<file path="src/rtl/alu_pkg.sv">
// Shared constants for the ALU: opcode encodings and status bit positions.
package alu_pkg;

  // Operation select encodings.
  localparam logic [2:0] ADD = 3'b000;
  localparam logic [2:0] SUB = 3'b001;
  localparam logic [2:0] AND = 3'b010;
  localparam logic [2:0] OR  = 3'b011;
  localparam logic [2:0] XOR = 3'b100;
  localparam logic [2:0] SLL = 3'b101;
  localparam logic [2:0] SRL = 3'b110;
  localparam logic [2:0] SRA = 3'b111;

  // Positions of the flags inside the 4-bit status word.
  localparam int N_BIT = 3;
  localparam int Z_BIT = 2;
  localparam int C_BIT = 1;
  localparam int V_BIT = 0;

endpackage

</file>
<file path="src/rtl/alu_addsub.sv">
// Combinational XLEN-bit adder/subtractor.
// Subtraction is a + ~b + !cin, so cin acts as a borrow-in and cout=1 means
// "no borrow".
module alu_addsub #(
  parameter int XLEN = 32
) (
  input  logic [XLEN-1:0] a,
  input  logic [XLEN-1:0] b,
  input  logic            cin,
  input  logic            sub,
  output logic [XLEN-1:0] sum,
  output logic            cout,
  output logic            ovf
);

  logic [XLEN-1:0] b_eff;
  logic            cin_eff;
  logic [XLEN:0]   wide_sum;

  // Single XLEN+1-bit add of a, the conditioned operand and carry-in.
  always_comb begin
    b_eff    = sub ? ~b : b;
    cin_eff  = sub ? ~cin : cin;
    wide_sum = {1'b0, a} + {1'b0, b_eff} + {{XLEN{1'b0}}, cin_eff};
    sum      = wide_sum[XLEN-1:0];
    cout     = wide_sum[XLEN];
    // Signed overflow: like-signed operands producing an opposite-signed sum.
    ovf      = (a[XLEN-1] == b_eff[XLEN-1]) && (wide_sum[XLEN-1] != a[XLEN-1]);
  end

endmodule

</file>
<file path="src/rtl/alu.sv">
// Integer ALU with a one-cycle registered result and NZCV status word.
// There is no handshake: every rising edge captures the operands, and the
// outputs present the result of the operation captured on the previous edge.
module alu
  import alu_pkg::*;
#(
  parameter int XLEN = 32
) (
  input  logic            clk,
  input  logic            rst,
  input  logic [XLEN-1:0] a,
  input  logic [XLEN-1:0] b,
  input  logic            c,
  input  logic [2:0]      alu_op,
  output logic [3:0]      status,
  output logic [XLEN-1:0] result
);

  localparam int SHW = $clog2(XLEN);

  logic [XLEN-1:0] as_sum;
  logic            as_cout;
  logic            as_ovf;
  logic [SHW-1:0]  shamt;
  logic            is_arith;
  logic [XLEN-1:0] res_next;
  logic [3:0]      status_next;

  alu_addsub #(.XLEN(XLEN)) u_addsub (
    .a    (a),
    .b    (b),
    .cin  (c),
    .sub  (alu_op == SUB),
    .sum  (as_sum),
    .cout (as_cout),
    .ovf  (as_ovf)
  );

  // Operation mux and flag generation; only arithmetic ops report C and V.
  always_comb begin
    shamt    = b[SHW-1:0];
    is_arith = (alu_op == ADD) || (alu_op == SUB);
    res_next = '0;
    case (alu_op)
      ADD, SUB: res_next = as_sum;
      AND:      res_next = a & b;
      OR:       res_next = a | b;
      XOR:      res_next = a ^ b;
      SLL:      res_next = a << shamt;
      SRL:      res_next = a >> shamt;
      SRA:      res_next = $unsigned($signed(a) >>> shamt);
      default:  res_next = '0;
    endcase
    status_next        = '0;
    status_next[N_BIT] = res_next[XLEN-1];
    status_next[Z_BIT] = (res_next == '0);
    status_next[C_BIT] = is_arith & as_cout;
    status_next[V_BIT] = is_arith & as_ovf;
  end

  // Output registers; reset clears them at once and discards the in-flight op.
  always_ff @(posedge clk or posedge rst) begin
    if (rst) begin
      result <= '0;
      status <= '0;
    end else begin
      result <= res_next;
      status <= status_next;
    end
  end

endmodule

</file>
<file path="config.mk">
export PLATFORM = ihp-sg13g2
export DESIGN_NAME = alu
export DESIGN_NICKNAME = d
export VERILOG_FILES = /design/src/rtl/alu_pkg.sv /design/src/rtl/alu_addsub.sv /design/src/rtl/alu.sv
export SDC_FILE = /design/constraint.sdc
export NUM_CORES = 1
export LEC_CHECK = 0
export BUFFER_PORTS_ARGS = -buffer_cell sg13g2_buf_2
export CORE_AREA = 22 22 235 238
export CTS_BUF_LIST = sg13g2_buf_2 sg13g2_buf_4 sg13g2_buf_8
export CTS_CLUSTER_SIZE = 5
export DETAILED_ROUTE_END_ITERATION = 8
export DIE_AREA = 0 0 257 260
export MAX_ROUTING_LAYER = Metal4
export PLACE_DENSITY = 0.68
export REMOVE_ABC_BUFFERS = 1
export SYNTH_ARGS = -nofsm -noshare
export SYNTH_HDL_FRONTEND = slang
export SYNTH_SLANG_ARGS = --single-unit
</file>
<file path="constraint.sdc">
create_clock -name clk -period 6.73 [get_ports clk]
set_input_delay 1.6825 -clock clk [delete_from_list [all_inputs] [get_ports clk]]
set_output_delay 1.6825 -clock clk [all_outputs]
set_load 0.005 [all_outputs]
</file>
==> results.toml, run 1 <==
[outcome]
outcome = "completed"

[clock_network]
postCtsSetupRepairBufs = 0
cts_buffer_depth = 2
htreeDepth = 3
cts.sinks = 35
numCtsBuffers = 9
clk_pin_slew_ns = 0.03
cts_hold_buf = 0
cts_resized = 0
cts_root_buf = "buf_8"
cts_tree = "built"

[route]
via_per_inst = 7.561
drc = 0
dr.pass1.iters = 5
wl_metal4_um = 5540
ant_nets = 0
drt_iter0_markers = 1328
route.metal3.wl_um = 29600
routed_wl_um = 61900
wl_metal2_um = 26750
routedWlPerCell_um = 34.46
via_count = 13580

[logic_synthesis]
yosys-mux-area-fraction_pct = 19.23
yosys_warnings = 1
syn_inst = 1700
synth-xor-area-share_pct = 6.491
synth_cell_types = 38
synth_comb_area_leader = "simple AND/OR/NAND/NOR gates"
synth_seq_area_share_pct = 8.519
netlist_top_cells_area = "mux4_1, mux2_1, dfrbpq_1"
postSynthAreaPerCell_um2 = 11.84
syn-cell-area_um2 = 20130
synth_top_area_share_pct = 10.03
synth-simple-area-share_pct = 28.06
yosys_register_bits = 35
synth_compound_area_share_pct = 24.65
synth.largest_area_cell = "mux4_1"

[hold_path]
hold_class = "input port to async pin"

[pwr]
power.switching_w = 0.0004431
pwr-share-clk_pct = 14.0
switching_share_pct = 39.71
power_leakage_nw = 1595
total_power_w = 0.001116
ir_worst_vdd_v = 0.001370
internal_power_w = 0.0006712
seqPwrFrac_pct = 29.2
comb_power_share_pct = 56.8
p_per_area_nw_per_um2 = 54.09

[finish]
seq_area_um2 = 1715
mostFrequentLayoutCells = "buf_1, o21ai_1, a21oi_1"
fin_nets = 1863
antenna_cells = 0
final_common_cell = "buf_1"
fillers = 2892
drive_gt1_share_pct = 7.405
final_cells = 1796
synthToLayoutAreaGrowth_pct = 2.488
multi_input_area_um2 = 15790

[critical_path]
critPathKind = "input port to register"
critical_path_buf_inv_count = 4
cp.arrival_ns = 5.15
crit_path_max_fanout = 8
startpoint_type = "input port"
critPathMaxStageDelay_ns = 0.40
path_depth = 17
cp_top_family = "simple AND/OR/NAND/NOR gates"
cpMostUsedCell = "mux2_1"
slowest_stage = "nor4_1"
end_kind = "register"
crit_chain = "buf_2 > buf_1 > buf_1 > buf_1 > mux2_1 > mux2_1 > mux2_1 > mux2_1 > and3_1 > nor4_1 > o21ai_1 > nor4_1 > nand4_1 > nor4_1 > and4_1 > nand4_1 > nor3_2"
worst_ep_required_time_ns = 6.77

[timing]
drv_slew = 0
rsz0062_at_grt = "no"
fin_crit_sh_pct = 75.95
hold_viol = 0
drv_fanout = 0
finalWorstSetupSlack_ns = 1.618
timing.slew.headroom_pct = 73.95
tightest_slew_ns = 0.6531
setup-tns-final_ns = 0
min_period_ns = 5.112
setup_viol = 0
fmax_mhz = 195.6

[die]
num_rows = 56
die_h_um = 260
die_width_um = 257
dieArea_um2 = 66820
nWellTaps = 0
pin_count = 106
core_area_um2 = 45010
start_util_pct = 44.72

[placed_design]
gp_congestion = 0.8317
dp_slack_ns = 1.583
dp_cells = 1782
port_buffers = 105
dp_hpwl_um = 51790

[global_route]
grt_max_degree = 9
grt_usage_pct = 16.16
antenna_found_initial = 0
gr-total-overflow = 0
grt_pass1_vias = 12960
grt_pass1_wl_um = 91380

[flow_run]
drv_cap = 0
==> synth_stat cells, drive strengths merged <==
cell type and count:
or4 9, xnor2 65, nand4 23, nand3 71, and3 18, nand3b 12
nor3 56, a21oi 154, nand2b 29, nor4 32, inv 68, mux4 53
or3 9, dfrbpq 35, nand2 122, and2 44, o21ai 184, nor2 148
nor2b 23, a221oi 62, buf 238, xor2 25, or2 25, and4 9
a22oi 47, mux2 102, a21o 37
==> flip-flops by register name, summed over array words and instances (netlist names) <==
signal,cells
result,32
status,3
==> power groups by stage <==
stage | registers (W) | clock network, W | logic, W
2_1_floorplan | 0.000329 | 0 | 0.000363
3_3_place_gp | 0.000328 | 0 | 0.000604
3_5_place_dp | 0.000328 | 0 | 0.000611
4_1_cts | 0.000326 | 0.000157 | 0.000614
5_1_grt | 0.000328 | 0.000165 | 0.000676
6_report | 0.000326 | 0.000156 | 0.000634
==> metal layers <==
metal,up-vias,track usage [%],part of all wire (%)
Metal1,6336,-,-
Metal2,6440,26.89,43
Metal3,804,19.83,48
Metal4,0,0.8101,9.0
Metal5,-,-,0
==> cell families (layout without fill, tap and decap cells) <==
family / Yosys count / in the layout
AO/OA/AOI/OAI: 484 / 484
XOR/XNOR: 90 / 90
buffers and inverters: 306 / 402
flip-flops: 35 / 35
multiplexers: 155 / 155
AND/OR/NAND/NOR: 630 / 630
==> per-stage QoR <==
| step | instance area [um^2] | utilization, % | hold WS (ns) |
|---|---|---|---|
| 6_report | 20630 | 45.83 | 1.830 |
| 3_3_place_gp | 20390 | 45.30 | 1.906 |
| 4_1_cts | 20630 | 45.83 | 1.828 |
| 2_1_floorplan | 17880 | - | 1.833 |
| 3_5_place_dp | 20390 | 45.30 | 1.905 |
| 5_1_grt | 20630 | 45.83 | 1.838 |
==> area by class of cell <==
| type | count | share of cell area (%) |
|---|---|---|
| Sequential cell | 35 | 8.311 |
| Multi-Input combinational cell | 1359 | 76.53 |
| Clock inverter | 5 | 0.1319 |
| Timing Repair Buffer | 320 | 12.18 |
| Clock buffer | 9 | 1.029 |
| Inverter | 68 | 1.821 |
==> path summary, 6_finish.rpt <==
path                       startpoint          to  slack [ns]
setup / recovery                 b[0]   status[2]        1.62
hold / removal                    rst   result[8]        1.83
max in group asynchronous         rst  result[26]        4.04
min in group clk                a[31]   status[0]        1.86
(Power assumes the default switching activity.)
==> run 2: changes to the inputs <==
--- a/config.mk
+++ b/config.mk
@@ -12,7 +12,7 @@
 export DETAILED_ROUTE_END_ITERATION = 8
 export DIE_AREA = 0 0 257 260
 export MAX_ROUTING_LAYER = Metal4
-export PLACE_DENSITY = 0.68
+export PLACE_DENSITY = 0.7
 export REMOVE_ABC_BUFFERS = 1
 export SYNTH_ARGS = -nofsm -noshare
 export SYNTH_HDL_FRONTEND = slang
==> constraint.sdc (replaced) <==
create_clock -name clk -period 4.45 [get_ports clk]
set_input_delay 1.1125 -clock clk [delete_from_list [all_inputs] [get_ports clk]]
set_output_delay 1.1125 -clock clk [all_outputs]
set_load 0.005 [all_outputs]
==> run 2 against run 1 <==
Net effect: wire length down 2.0%; count of clock-buffer cells in the layout unchanged; global-route usage shrank 0.16 points; worst setup slack worse by 1.4 ns; highest routed layer unchanged; utilization grew 0.27 points; final cell count increased by 0.61%; combinational power increased by 51%; hold slack worse by 0.55 ns; sequential power is 51% higher; total power grew 51%; largest power group unchanged; die area did not move.
==> results.toml, run 2 (synthesized netlist as in run 1, its figures left out) <==
[critical_path]
crit_path_max_fanout = 8
worst_ep_required_time_ns = 4.49
startpoint_type = "input port"
cp.arrival_ns = 4.24
cpMostUsedCell = "buf_1"
slowest_stage = "a221oi_1"
crit_chain = "buf_2 > buf_1 > or2_1 > buf_1 > buf_1 > o21ai_1 > nand3_1 > nand3_1 > or2_1 > a221oi_1 > a21o_2 > a21o_2 > buf_1 > nand3_1 > mux2_1 > a221oi_1 > o21ai_1 > nor3_2"
critPathMaxStageDelay_ns = 0.36
end_kind = "register"
critPathKind = "input port to register"

[route]
via_count = 13630
drt_iter0_markers = 1349
ant_nets = 0
via_per_inst = 7.541
routedWlPerCell_um = 33.57
routed_wl_um = 60660
drc = 0
dr.pass1.iters = 5

[clock_network]
cts_resized = 0
cts_hold_buf = 0
cts_root_buf = "buf_8"
cts_tree = "built"
postCtsSetupRepairBufs = 0
cts.sinks = 35
cts_buffer_depth = 2
clk_pin_slew_ns = 0.03
htreeDepth = 3
numCtsBuffers = 9

[die]
die_width_um = 257
start_util_pct = 44.72
num_rows = 56
dieArea_um2 = 66820
core_area_um2 = 45010
nWellTaps = 0
pin_count = 106
die_h_um = 260

[timing]
timing.slew.headroom_pct = 74.93
fin_crit_sh_pct = 94.47
whs_ns = 1.281
drv_fanout = 0
tightest_slew_ns = 0.6286
rsz0062_at_grt = "no"
min_period_ns = 4.204
drv_slew = 0
fmax_mhz = 237.9
setup-tns-final_ns = 0
hold_viol = 0
setup_viol = 0

[pwr]
internal_power_w = 0.001019
p_per_area_nw_per_um2 = 81.11
power_leakage_nw = 1577
pwr-share-clk_pct = 14.0
ir_worst_vdd_v = 0.0008541
power.switching_w = 0.0006627
comb_power_share_pct = 56.8
seqPwrFrac_pct = 29.3
switching_share_pct = 39.37

[finish]
drive_gt1_share_pct = 8.024
fin_nets = 1874
antenna_cells = 0
largest-register = "result"
final_common_cell = "buf_1"
fillers = 2947
mostFrequentLayoutCells = "buf_1, o21ai_1, a21oi_1"
reg_top3 = "result: 32 flops, status: 3 flops"
synthToLayoutAreaGrowth_pct = 3.092
largest_reg_flops = 32

[global_route]
antenna_found_initial = 0
grt_pass1_wl_um = 91490
grt_pass1_vias = 12970
gr-total-overflow = 0
grt_usage_pct = 16.00
grt_max_degree = 9

[placed_design]
gp_congestion = 0.8007
dp_hpwl_um = 51000
port_buffers = 105

[flow_run]
drv_cap = 0

[outcome]
outcome = "completed"

[hold_path]
hold_class = "input port to async pin"
run 2: changes by cell type in the layout (fill, tap and decap cells not counted), sizes merged:
| cell | previous run | this run |
|---|---|---|
| buf | 329 | 340 |
run 2: area by class of cell:
type | count | area (um^2) | area share, %
Inverter | 68 | 375.6 | 1.810
Clock inverter | 5 | 27.22 | 0.1312
Multi-Input combinational cell | 1359 | 15790 | 76.08
Clock buffer | 9 | 212.3 | 1.023
Sequential cell | 35 | 1715 | 8.263
Timing Repair Buffer | 331 | 2635 | 12.70
run 2: final timing paths:
path,startpoint,to,slack (ns)
max in group asynchronous,rst,result[31],2.59
min in group clk,a[1],result[1],1.35
setup / recovery,alu_op[1],status[2],0.25
hold / removal,rst,result[9],1.28
run 2: per-stage QoR:
step	worst slack [ns]	utilization, %	std cells	total power [W]	instance area, um^2
2_1_floorplan	-0.1786	-	1462	0.001048	17880
6_report	0.2461	46.10	1807	0.001683	20750
3_3_place_gp	0.2832	45.57	1793	0.001406	20510
4_1_cts	0.3391	46.10	1807	0.001658	20750
5_1_grt	0.09355	46.10	1807	0.001767	20750
3_5_place_dp	0.1643	45.57	1793	0.001418	20510
run 2: routing by layer:
metal / track usage [%] / up-vias / routed length [um]
Metal4: 1.228 / 0 / 6147
Metal2: 26.92 / 6361 / 25790
Metal5: - / - / 0
Metal3: 19.06 / 903 / 28720
Metal1: - / 6363 / -
run 2: critical path, delay by kind of cell:
kind | cells | cell delay (ns)
compound gates | 6 | 1.20
mux | 1 | 0.17
simple gates | 6 | 0.94
buf+inv | 5 | 0.82
run 2: power groups by stage:
stage	Clock, W	Combinational, W	Sequential [W]
after CTS	0.000239	0.000926	0.000493
after global placement	0	0.000910	0.000496
final	0.000235	0.000955	0.000493
after detailed placement	0	0.000923	0.000496
after floorplan	0	0.000550	0.000498
after global routing	0.000249	0.00102	0.000495
